### src/rtl/hack_pkg.sv
// Shared definitions for the multi-cycle Hack CPU: FSM states, instruction
// field positions, jump codes and the minimum supported data width.
package hack_pkg;

    localparam int MIN_WIDTH = 16;

    // C-instruction field positions (fixed, independent of WIDTH)
    localparam int BIT_A   = 12;
    localparam int COMP_HI = 11;
    localparam int COMP_LO = 6;
    localparam int BIT_DA  = 5;
    localparam int BIT_DD  = 4;
    localparam int BIT_DM  = 3;
    localparam int JUMP_HI = 2;
    localparam int JUMP_LO = 0;

    // comp sub-field positions inside the 6-bit comp field
    localparam int COMP_ZX = 5;
    localparam int COMP_NX = 4;
    localparam int COMP_ZY = 3;
    localparam int COMP_NY = 2;
    localparam int COMP_F  = 1;
    localparam int COMP_NO = 0;

    localparam logic [2:0] JMP_NONE   = 3'b000;
    localparam logic [2:0] JMP_ALWAYS = 3'b111;

    typedef enum logic [1:0] {
        RUN  = 2'd0,
        RD   = 2'd1,
        WR   = 2'd2,
        HALT = 2'd3
    } cpuState_t;

    function automatic bit widthOk(int w);
        return w >= MIN_WIDTH;
    endfunction

    // Registered handshake flags per state: {inst_ready, readM, writeM, halted}
    function automatic logic [3:0] stateFlags(cpuState_t s);
        case (s)
            RUN:     return 4'b1000;
            RD:      return 4'b0100;
            WR:      return 4'b0010;
            default: return 4'b0001;
        endcase
    endfunction

endpackage

### src/rtl/hack_cpu_mc_alu.sv
// Combinational Hack ALU: x/y zero and negate controls, add or and, output negate,
// plus zero and negative flags on the WIDTH-bit result.
module hack_alu
    import hack_pkg::*;
#(
    parameter int WIDTH = 16
) (
    input  logic [WIDTH-1:0] x,
    input  logic [WIDTH-1:0] y,
    input  logic [5:0]       comp,
    output logic [WIDTH-1:0] result,
    output logic             zr,
    output logic             ng
);

    logic [WIDTH-1:0] xz;
    logic [WIDTH-1:0] xn;
    logic [WIDTH-1:0] yz;
    logic [WIDTH-1:0] yn;
    logic [WIDTH-1:0] fOut;

    always_comb begin
        xz     = comp[COMP_ZX] ? '0 : x;
        xn     = comp[COMP_NX] ? ~xz : xz;
        yz     = comp[COMP_ZY] ? '0 : y;
        yn     = comp[COMP_NY] ? ~yz : yz;
        fOut   = comp[COMP_F] ? (xn + yn) : (xn & yn);
        result = comp[COMP_NO] ? ~fOut : fOut;
    end

    assign zr = (result == '0);
    assign ng = result[WIDTH-1];

endmodule

### src/rtl/hack_cpu_mc.sv
// Multi-cycle Hack CPU: single-cycle register instructions, RD/WR states for
// memory operands with a mem_ready handshake, and a self-jump HALT detector.
module hack_cpu_mc
    import hack_pkg::*;
#(
    parameter int WIDTH = 16,
    localparam int AW = WIDTH - 1
) (
    input  logic             clk,
    input  logic             reset,
    input  logic [WIDTH-1:0] inst,
    input  logic             inst_valid,
    output logic             inst_ready,
    input  logic [WIDTH-1:0] inM,
    input  logic             mem_ready,
    output logic [WIDTH-1:0] outM,
    output logic             writeM,
    output logic             readM,
    output logic [AW-1:0]    addressM,
    output logic [AW-1:0]    pc,
    output logic             halted,
    output logic [1:0]       dbgState
);

    if (!widthOk(WIDTH)) begin : gBadWidth
        $error("hack_cpu_mc: WIDTH must be at least %0d", MIN_WIDTH);
    end

    localparam logic [AW-1:0] PC_ONE = AW'(1);

    // Handshakes: an instruction transfers on a rising edge where inst_valid and
    // inst_ready are both high; a memory access (readM or writeM high) finishes on
    // the rising edge where mem_ready is high, and mem_ready is ignored otherwise.
    cpuState_t        state;
    logic [WIDTH-1:0] regA;
    logic [WIDTH-1:0] regD;
    logic [WIDTH-1:0] instQ;
    logic [WIDTH-1:0] inMQ;
    logic [WIDTH-1:0] curInst;
    logic [WIDTH-1:0] yOp;
    logic [WIDTH-1:0] aluOut;
    logic             aluZr;
    logic             aluNg;
    logic             isC;
    logic             aBit;
    logic             destA;
    logic             destD;
    logic             destM;
    logic [2:0]       jump;
    logic             jumpTaken;
    logic             haltNow;
    logic             completeNow;
    logic [AW-1:0]    pcNext;
    cpuState_t        doneState;

    // In RUN the incoming word is decoded directly; later states use the latched copy.
    assign curInst = (state == RUN) ? inst : instQ;
    assign isC     = curInst[WIDTH-1];
    assign aBit    = curInst[BIT_A];
    assign destA   = curInst[BIT_DA];
    assign destD   = curInst[BIT_DD];
    assign destM   = curInst[BIT_DM];
    assign jump    = curInst[JUMP_HI:JUMP_LO];

    // During the RD completion edge the operand is the word being latched now.
    assign yOp = !aBit ? regA : ((state == RD) ? inM : inMQ);

    hack_alu #(.WIDTH(WIDTH)) uAlu (
        .x      (regD),
        .y      (yOp),
        .comp   (curInst[COMP_HI:COMP_LO]),
        .result (aluOut),
        .zr     (aluZr),
        .ng     (aluNg)
    );

    assign jumpTaken = (jump[2] & aluNg) | (jump[1] & aluZr) | (jump[0] & ~aluNg & ~aluZr);
    assign pcNext    = jumpTaken ? regA[AW-1:0] : (pc + PC_ONE);
    assign haltNow   = (jump == JMP_ALWAYS) && (regA[AW-1:0] == pc);
    assign doneState = haltNow ? HALT : RUN;

    always_comb begin
        completeNow = 1'b0;
        case (state)
            RUN:     completeNow = inst_valid && isC && !aBit && !destM;
            RD:      completeNow = mem_ready && !destM;
            WR:      completeNow = mem_ready;
            default: completeNow = 1'b0;
        endcase
    end

    always_ff @(posedge clk or negedge reset) begin
        if (!reset) begin
            state <= RUN;
            regA  <= '0;
            regD  <= '0;
            pc    <= '0;
            outM  <= '0;
            instQ <= '0;
            inMQ  <= '0;
            {inst_ready, readM, writeM, halted} <= stateFlags(RUN);
        end else begin
            case (state)
                RUN: begin
                    if (inst_valid) begin
                        if (!isC) begin
                            regA <= {1'b0, curInst[AW-1:0]};
                            pc   <= pc + PC_ONE;
                        end else begin
                            instQ <= inst;
                            if (aBit) begin
                                state <= RD;
                                {inst_ready, readM, writeM, halted} <= stateFlags(RD);
                            end else if (destM) begin
                                outM  <= aluOut;
                                state <= WR;
                                {inst_ready, readM, writeM, halted} <= stateFlags(WR);
                            end
                        end
                    end
                end
                RD: begin
                    if (mem_ready) begin
                        inMQ <= inM;
                        if (destM) begin
                            outM  <= aluOut;
                            state <= WR;
                            {inst_ready, readM, writeM, halted} <= stateFlags(WR);
                        end
                    end
                end
                default: ;
            endcase

            // A and D keep their old values until the whole instruction retires.
            if (completeNow) begin
                if (destA) regA <= aluOut;
                if (destD) regD <= aluOut;
                pc    <= pcNext;
                state <= doneState;
                {inst_ready, readM, writeM, halted} <= stateFlags(doneState);
            end
        end
    end

    assign addressM = regA[AW-1:0];
    assign dbgState = state;

endmodule

### config.mk
export PLATFORM = ihp-sg13g2
export DESIGN_NAME = hack_cpu_mc
export DESIGN_NICKNAME = d
export VERILOG_FILES = /design/src/rtl/hack_pkg.sv /design/src/rtl/hack_cpu_mc_alu.sv /design/src/rtl/hack_cpu_mc.sv
export SDC_FILE = /design/constraint.sdc
export NUM_CORES = 1
export LEC_CHECK = 0
export BUFFER_PORTS_ARGS = -buffer_cell sg13g2_buf_2
export CORE_ASPECT_RATIO = 0.9
export CORE_MARGIN = 24
export CORE_UTILIZATION = 50
export CTS_BUF_LIST = sg13g2_buf_2 sg13g2_buf_4 sg13g2_buf_8
export CTS_CLUSTER_SIZE = 6
export DETAILED_ROUTE_END_ITERATION = 16
export GPL_ROUTABILITY_DRIVEN = 0
export PLACE_DENSITY = 0.77
export SLEW_MARGIN = 10
export SYNTH_ARGS = -nofsm -noshare
export SYNTH_HDL_FRONTEND = slang
export SYNTH_SLANG_ARGS = --single-unit
### constraint.sdc
create_clock -name clk -period 3.3 [get_ports clk]
set_input_delay 0.165 -clock clk [delete_from_list [all_inputs] [get_ports clk]]
set_output_delay 0.165 -clock clk [all_outputs]
set_load 0.02 [all_outputs]
; ---- After elaboration in Yosys (flattened, before gate mapping)
; Cells that the tools add are included.
[word_totals]
regBits = 101
inputBits = 36
elab_cells = 122
[classes]
n_addsub = 2
eq_ne = 14
muxes = 63
n_bitwise = 12
reduce_logical = 20
[ops]
columns = operator, count
row1 = $mux W16, 19
row2 = $mux W15, 5
row3 = $not A16 Y16, 3
row4 = $pmux W16 S2, 1
row5 = $mux W1, 24
row6 = $add A16 B16 Y16, 1
row7 = $and A16 B16 Y16, 1
row8 = $logic_not A16 Y1, 1
row9 = $add A15 B1 Y15 const B, 1
row10 = $eq A15 B15 Y1, 1
row11 = $mux W2, 7
row12 = $pmux W4 S3, 1
row13 = $ne A3 B3 Y1 const B, 3
row14 = $ne A2 B2 Y1 const B, 4
row15 = $pmux W1 S2, 4
row16 = $reduce_and A3 Y1, 2
row17 = $reduce_bool A2 Y1, 3
row18 = $logic_and A1 B1 Y1, 5
row19 = $reduce_and A5 Y1, 1
row20 = $and A1 B1 Y1, 4
row21 = $eq A2 B1 Y1 const B, 2
row22 = $eq A2 B2 Y1 const B, 2
row23 = $logic_not A2 Y1, 2
row24 = $pmux W2 S2, 1
row25 = other kinds (9), 13

; ---- Logic depth before layout (Yosys ltp)
; Gate-level depths: netlist of the first run.
[logic_depth]
word_depth = 16
mapped_depth = 29
mapped_depth_nobuf = 19

; ---- Hierarchy
; A second synthesis of the first run with hierarchy kept.
[hier_totals]
cells_unflattened = 811
hier_area_um2 = 12752.3
[modules_own_cells]
columns = module, n_inst, cells_each, area_per_inst_um2, seq_area_each_um2
row1 = hack_cpu_mc, 1, 463, 9094.8, 4800.9
row2 = hack_alu, 1, 348, 3657.5, 0.0

; ---- Worst setup path after synthesis of the first run
; No wires, ideal clock.
[synth_path]
kind = flip-flop to flip-flop
startpoint = register state[0], in the netlist dbgState[0]
endpoint = register pc[2]
setup_ns = 0.128
t_arrival_ns = 3.302
t_required_ns = 3.172
path_slack_ns = -0.129
path_stages_with_launch = 28
n_path_buf = 8
period_less_slack_ns = 3.429
cell_sequence = dfrbpq_1 -> buf_16 -> or2_1 -> buf_4 -> buf_4 -> mux2_1 -> buf_2 -> mux2_1 -> a21o_1 -> a21oi_1 -> o21ai_1 -> and4_1 -> and3_1 -> buf_8 -> nor3_1 -> o21ai_1 -> buf_2 -> a22oi_1 -> or4_1 -> and4_1 -> nor3_2 -> xnor2_1 -> or3_1 -> o21ai_1 -> buf_4 -> buf_16 -> mux2_1 -> a22oi_1
[synth_between]
elab_chain_len = 16
elab_cells_between_ends = 39
cone_classes = add/sub (1) / eq/ne (3) / mux (12) / bitwise (12) / reduce/logical (11)
[synth_lines]
columns = item, line
row1 = from (decl), hack_cpu_mc.sv:34  ; cpuState_t state;
row2 = from (signal assigned), hack_cpu_mc.sv:140  ; state <= doneState;
row3 = $eq A2 B1 Y1 / $logic_not A2 Y1 (equally long branches), -
row4 = $mux W16 (on tied branches), "hack_cpu_mc.sv:66, hack_cpu_mc.sv:57"
row5 = $mux W16, hack_cpu_mc.sv:66  ; assign yOp = !aBit ? regA : ((state == RD) ? inM : inMQ);
row6 = $mux W16, hack_cpu_mc_alu.sv:25  ; yz = comp[COMP_ZY] ? '0 : y;
row7 = $not A16 Y16, hack_cpu_mc_alu.sv:26  ; yn = comp[COMP_NY] ? ~yz : yz;
row8 = $mux W16, hack_cpu_mc_alu.sv:26
row9 = $add A16 B16 Y16 / $and A16 B16 Y16 (equally long branches), hack_cpu_mc_alu.sv:27  ; fOut = comp[COMP_F] ? (xn + yn) : (xn & yn);
row10 = $mux W16, hack_cpu_mc_alu.sv:27
row11 = $not A16 Y16, hack_cpu_mc_alu.sv:28  ; result = comp[COMP_NO] ? ~fOut : fOut;
row12 = $mux W16, hack_cpu_mc_alu.sv:28
row13 = $logic_not A16 Y1 / $not A1 Y1 (equally long branches), "hack_cpu_mc_alu.sv:31, hack_cpu_mc.sv:77"
row14 = $and A1 B1 Y1 / $not A1 Y1 (equally long branches), hack_cpu_mc.sv:77  ; assign jumpTaken = (jump[2] & aluNg) | (jump[1] & aluZr) | (jump[0] & ~aluNg & ~aluZr);
row15 = $or A1 B1 Y1 / $and A1 B1 Y1 (equally long branches), hack_cpu_mc.sv:77
row16 = $or A1 B1 Y1, hack_cpu_mc.sv:77
row17 = $mux W15, hack_cpu_mc.sv:78  ; assign pcNext = jumpTaken ? regA[AW-1:0] : (pc + PC_ONE);
row18 = $mux W15, hack_cpu_mc.sv:136  ; if (completeNow) begin
row19 = to (signal assigned), hack_cpu_mc.sv:108  ; pc <= pc + PC_ONE;
row20 = to (signal assigned), hack_cpu_mc.sv:139  ; pc <= pcNext;
row21 = to (decl), hack_cpu_mc.sv:20  ; output logic [AW-1:0] pc,
; Several ways; a longest one is shown, not always the timed one.
; A chain may end at the register's enable or synchronous reset.

; ---- Worst setup path in the final report of the first run
[layout_path]
startpoint = register state[0], in the netlist dbgState[0]
endpoint = register pc[1]
; The elaborated chain is that of the path after synthesis.

==> results of run 1 <==
-- logic make-up after synthesis --
| logic type | count (synthesis) | share of synthesized area (%) |
|---|---|---|
| buffers and inverters | 136 | 8.13 |
| AO/OA/AOI/OAI | 183 | 12.9 |
| flip-flops | 99 | 34.3 |
| AND/OR/NAND/NOR | 335 | 21.4 |
| XOR/XNOR | 85 | 8.72 |
| multiplexers | 113 | 14.5 |
-- final cells by class --
class | count | share of cell area [%]
multi-input combinational | 716 | 49.7
sequential | 99 | 29.2
timing repair buffer | 336 | 16.6
clock buffer | 17 | 2.42
inverter | 49 | 1.62
clock inverter | 13 | 0.426
-- metrics by stage --
step	TNS, ps	hold slack [ps]	setup slack, ps	cell area [sq um]	util [%]
5_1_grt	-5740	111	-414	16600	60.5
3_5_place_dp	-2540	277	-228	15900	57.9
4_1_cts	-1040	112	-97.6	16500	60.2
3_3_place_gp	-863	273	-91.0	15900	57.9
2_1_floorplan	-89.0	262	-11.9	14200	-
6_report	-2050	131	-163	16600	60.5
-- critical path: stages, from the launching register on --
cell	delay (ps)
dfrbpq_2	200
or2_1	120
buf_2	100
mux2_2	190
buf_1	80
a221oi_1	170
buf_2	150
mux2_1	170
o21ai_1	100
a22oi_1	150
buf_1	110
a21oi_2	110
nand3_1	130
a221oi_1	230
nor2_1	90
xnor2_1	110
o21ai_1	150
mux2_2	230
nor4_2	130
or3_1	110
o21ai_1	80
buf_2	130
buf_8	100
mux2_1	120
a22oi_1	80
-- cells in the final DEF, fill, tap and decap left out, types with 21 or more instances in the layout --
cell	count
a21oi_1	39
a22oi_1	30
and2_1	26
buf_1	208
buf_2	121
buf_8	22
dfrbpq_1	97
inv_1	61
mux2_1	110
nand2_1	79
nand3_1	29
nand4_1	21
nor2_1	68
nor3_1	23
o21ai_1	83
xnor2_1	73
-- per-layer routing --
metal,up-vias,global-route usage [%],part of all wire (%)
Metal1,3921,-,-
Metal2,3642,23.8,51
Metal3,257,15.0,45
Metal4,2,0.209,4.3
Metal5,-,0,0.0030
-- what timing repair did --
item | CTS | global route
setup endpoints to repair | 15 | 15
resized for setup | 9 | 9
pin swaps | 33 | 14
setup buffers | 16 | 5
-- flip-flops by register name, summed over array words and instances, names as in the netlist --
register,count
dbgState,2
halted,1
inMQ,16
instQ,14
inst_ready,1
outM,16
pc,15
readM,1
regA,16
regD,16
writeM,1
-- final timing paths --
check / start / end / cells after the start
hold reg to reg: instQ[11] / instQ[11] / 2
setup reg to reg: dbgState[0] / pc[1] / 24
min in group asynchronous: reset / inMQ[7] / 1
setup / recovery: dbgState[0] / pc[1] / 24
max in group asynchronous: reset / outM[10] / 5
hold / removal: inM[4] / inMQ[4] / 2
==> flow_metrics.tcl, run 1 <==
set metrics [dict create \
    outcome "finished with violations" \
    violations "fanout limit, setup timing" \
    cts_buffers 17 \
    wl_metal3_microns 15000 \
    cts.sinks 99 \
    worstSetupStartpointType "flop" \
    cap_violations 0 \
    synth.ff_latch_count 99 \
    wl_metal4_microns 1440 \
    slew_viol_final 0 \
    drv_fanout 1 \
    antennaDiodeCount 0 \
    skew_ps 6.34 \
    drc_errors 0 \
    routed_wl_microns 33400 \
    avgRoutedWirePerCell_microns 27.2 \
    nFillCells 1457 \
    cts-root-buf "buf_8" \
    place_inst 1179 \
    fin_crit_ps 3460 \
    avgViaCountPerCell 6.36 \
    reg2reg_setup_slack_ps -160 \
    register_area_sq_um 4850 \
    core_area_sq_um 27500 \
    yosysWarningCount 1 \
    syn_inst 951 \
    dieHeight_microns 208 \
    finalNonFillerCells 1230 \
    hpwl_microns 26900 \
    rows 41 \
    nWellTaps 0 \
    wl_metal2_microns 16900 \
    synth.most_common_cell "mux2_1" \
    gr-total-overflow 0 \
    multiInputGateArea_sq_um 8250 \
    io_buffers 87 \
    grt_pass1_vias 7695 \
    synth_ff_type "dfrbpq_1" \
    syn_area_per_cell_sq_um 14.9 \
    die-area_sq_um 46800 \
    relSlewSlack_pct 72.6 \
    ctsHtreeMaxLevel 4 \
    period_share_pct 105 \
    fmax_mhz 289 \
    fin_ws_ps -163 \
    vias 7822 \
    cp_max_fo 8 \
    drt-pass1-iter-count 4 \
    syn_to_final_growth_pct 17.3 \
    yosysUniqueCellTypes 35 \
    cts_buffer_depth 2 \
    synth_area_sq_um 14100 \
    worst_pin_slew_ps 688 \
    grt_pass1_wl_microns 51900 \
    antenna_left 0 \
    pin_count 88 \
    grt_use_total_pct 9.49 \
    cts_tree "done" \
    worstPathArrival_ps 3560 \
    worstSetupPathType "reg2reg" \
    rsz0062_at_grt "true" \
    synth_top_cells_by_area "dfrbpq_1 34%, mux2_1 14%, xnor2_1 7.5%" \
    drive_gt1_share_pct 14.5 \
    drt_iter0_markers 631 \
    clkLatencyLatePin_ps 230 \
    finalSetupViolations 15 \
    synth_top_area_share_pct 34.3 \
    cts_hold_buf 0 \
    grt_max_degree 17 \
    fp.dieW_microns 225 \
    synthTopCellsByCount "112 x mux2_1, 99 x dfrbpq_1, 83 x o21ai_1, 82 x nand2_1, 73 x xnor2_1" \
    syn_nets 987 \
    synth_top_area_cell "dfrbpq_1" \
    cp_data_required_time_ps 3400 \
    finalHoldViolations 0 \
    clk_pin_slew_worst_paths_ps 40 \
    critPathCaptureType "flop" \
    hp-class "in2reg" \
    antenna_found_initial 0 \
    yosysSeqAreaShare_pct 34.3 \
    nNetsFinal 1255 \
    initial_core_util_pct 51.5 \
]
Power of run 1 is not shown: default switching activity piles up to over one toggle a cycle in this logic, so the estimate is an artifact.
==> run 2, diff against run 1 <==
--- a/config.mk
+++ b/config.mk
@@ -6,6 +6,7 @@
 export NUM_CORES = 1
 export LEC_CHECK = 0
 export BUFFER_PORTS_ARGS = -buffer_cell sg13g2_buf_2
+export CAP_MARGIN = 10
 export CORE_ASPECT_RATIO = 0.9
 export CORE_MARGIN = 24
 export CORE_UTILIZATION = 50
@@ -17,4 +18,5 @@
 export SLEW_MARGIN = 10
 export SYNTH_ARGS = -nofsm -noshare
 export SYNTH_HDL_FRONTEND = slang
+export SYNTH_HIERARCHICAL = 1
 export SYNTH_SLANG_ARGS = --single-unit
==> flow_metrics.tcl, run 2 <==
set metrics [dict create \
    place_inst 1006 \
    critPathCaptureType "flop" \
    post-route-util_pct 60.1 \
    vias 6620 \
    yosysUniqueCellTypes 37 \
    io_buffers 87 \
    fmax_mhz 299 \
    multiInputGateArea_sq_um 7060 \
    final_cell_mix "155 x buf_1, 112 x buf_2, 96 x dfrbpq_1" \
    finalHoldViolations 0 \
    finalNonFillerCells 1047 \
    nFillCells 1304 \
    rows 39 \
    wl_metal3_microns 13900 \
    syn_area_per_cell_sq_um 15.7 \
    nWellTaps 0 \
    syn_to_final_growth_pct 16.7 \
    cts_buffer_depth 2 \
    drt_iter0_markers 393 \
    register_area_sq_um 4800 \
    antennaDiodeCount 0 \
    finalSetupViolations 10 \
    yosysSeqAreaShare_pct 37.6 \
    cts_buffers 17 \
    grt_use_total_pct 8.88 \
    antenna_left 0 \
    relSlewSlack_pct 67.3 \
    nNetsFinal 1071 \
    syn_nets 847 \
    clkLatencyLatePin_ps 230 \
    worstSetupStartpointType "flop" \
    cap_violations 0 \
    core_area_sq_um 24800 \
    worstPathArrival_ps 3460 \
    design_area_sq_um 14900 \
    slew_viol_final 0 \
    avgViaCountPerCell 6.32 \
    avgRoutedWirePerCell_microns 27.9 \
    synth_top_area_cell "dfrbpq_1" \
    pin_count 88 \
    worstSetupPathType "reg2reg" \
    drt-pass1-iter-count 5 \
    period_share_pct 101 \
    fin_crit_ps 3340 \
    hpwl_microns 23700 \
    fp.dieW_microns 216 \
    cp_data_required_time_ps 3410 \
    ctsHtreeMaxLevel 4 \
    drc_errors 0 \
    grt_max_degree 17 \
    worst_pin_slew_ps 820 \
    wl_metal2_microns 14100 \
    drive_gt1_share_pct 15.7 \
    yosysWarningCount 4 \
    hp-class "in2reg" \
    routed_wl_microns 29200 \
    synth_area_sq_um 12800 \
    synth_ff_type "dfrbpq_1" \
    synth_top_area_share_pct 37.6 \
    initial_core_util_pct 51.5 \
    clk_pin_slew_worst_paths_ps 30 \
    fin_ws_ps -41.4 \
    antenna_found_initial 0 \
    cts_tree "done" \
    rsz0062_at_grt "true" \
    synth_top_cells_by_area "dfrbpq_1 38%, mux2_1 13%, xnor2_1 7.2%" \
    mostFrequentLayoutCell "buf_1" \
    fin_setup_tns_ps -173 \
    wl_metal4_microns 1110 \
    dieHeight_microns 200 \
    skew_ps 6.18 \
    grt_pass1_wl_microns 44900 \
    cts_hold_buf 0 \
    synth.ff_latch_count 98 \
    outcome "finished with violations" \
    cts-root-buf "buf_8" \
    die-area_sq_um 43200 \
    gr-total-overflow 0 \
    cp_max_fo 7 \
    synthTopCellsByCount "98 x dfrbpq_1, 93 x mux2_1, 77 x o21ai_1, 63 x xnor2_1, 62 x nand2_1" \
    synth.most_common_cell "dfrbpq_1" \
    drv_fanout 1 \
    place_area_sq_um 14200 \
    syn_inst 811 \
    violations "fanout limit, setup timing" \
    grt_pass1_vias 6697 \
    cts.sinks 98 \
]
-- run 2: path summary, 6_finish.rpt --
| path | endpoint | depth (start not counted) | slack (ps) | start |
|---|---|---|---|---|
| worst min-delay path | inMQ[7] | 2 | 130 | inM[7] |
| worst max-delay path | pc[10] | 20 | -40 | dbgState[0] |
| max in group asynchronous | regD[4] | 5 | 2170 | reset |
| min in group asynchronous | inMQ[4] | 1 | 180 | reset |
| worst min register to register | halted | 2 | 300 | halted |
| worst max register to register | pc[10] | 20 | -40 | dbgState[0] |
-- run 2: metrics by stage --
stage | setup WS, ps | hold WS, ps
floorplan | 3.18 | 260
global placement | -26.4 | 283
detailed placement | -119 | 278
CTS | -3.28 | 118
global route | -232 | 109
finish | -41.4 | 134
-- run 2: cell type report --
type                       count  share of cell area [%]
timing repair buffer         275                    15.4
sequential                    98                    32.3
clock inverter                14                   0.512
inverter                      44                    1.66
clock buffer                  17                    2.70
multi-input combinational    599                    47.4
-- run 2: kinds of logic after synthesis --
logic type      synth area share, %
compound gates                 13.3
xor+xnor                       10.9
buf+inv                        7.36
flops                          37.6
mux                            13.2
simple gates                   17.5
-- run 2: routing by layer --
metal | share of wire (%) | vias to the layer above | global-route usage [%]
Metal1 | - | 3339 | -
Metal2 | 48 | 3055 | 20.5
Metal4 | 3.8 | 8 | 0.299
Metal3 | 48 | 218 | 15.3
Metal5 | 0.28 | - | 0
-- run 2: repair_timing --
item	CTS	global route
setup endpoints to repair	15	15
gates resized for setup	6	19
pin swaps	8	20
hold endpoints to repair	0	0
cloned	0	0
setup buffers	4	6
-- run 2: critical path, stage by stage, from the launching register on --
cell and delay [ps]:
dfrbpq_2 200, nor2_2 100, buf_2 140, mux2_2 220
xor2_1 150, buf_2 140, mux2_1 180, nor4_1 110
nor3_1 80, a22oi_1 110, nand2b_2 80, a221oi_1 220
a221oi_1 140, a221oi_1 220, xnor2_1 120, or4_1 230
nor4_2 180, a22oi_1 130, a21oi_2 150, buf_4 160
mux2_1 150
Power of run 2 is left out for the same reason.
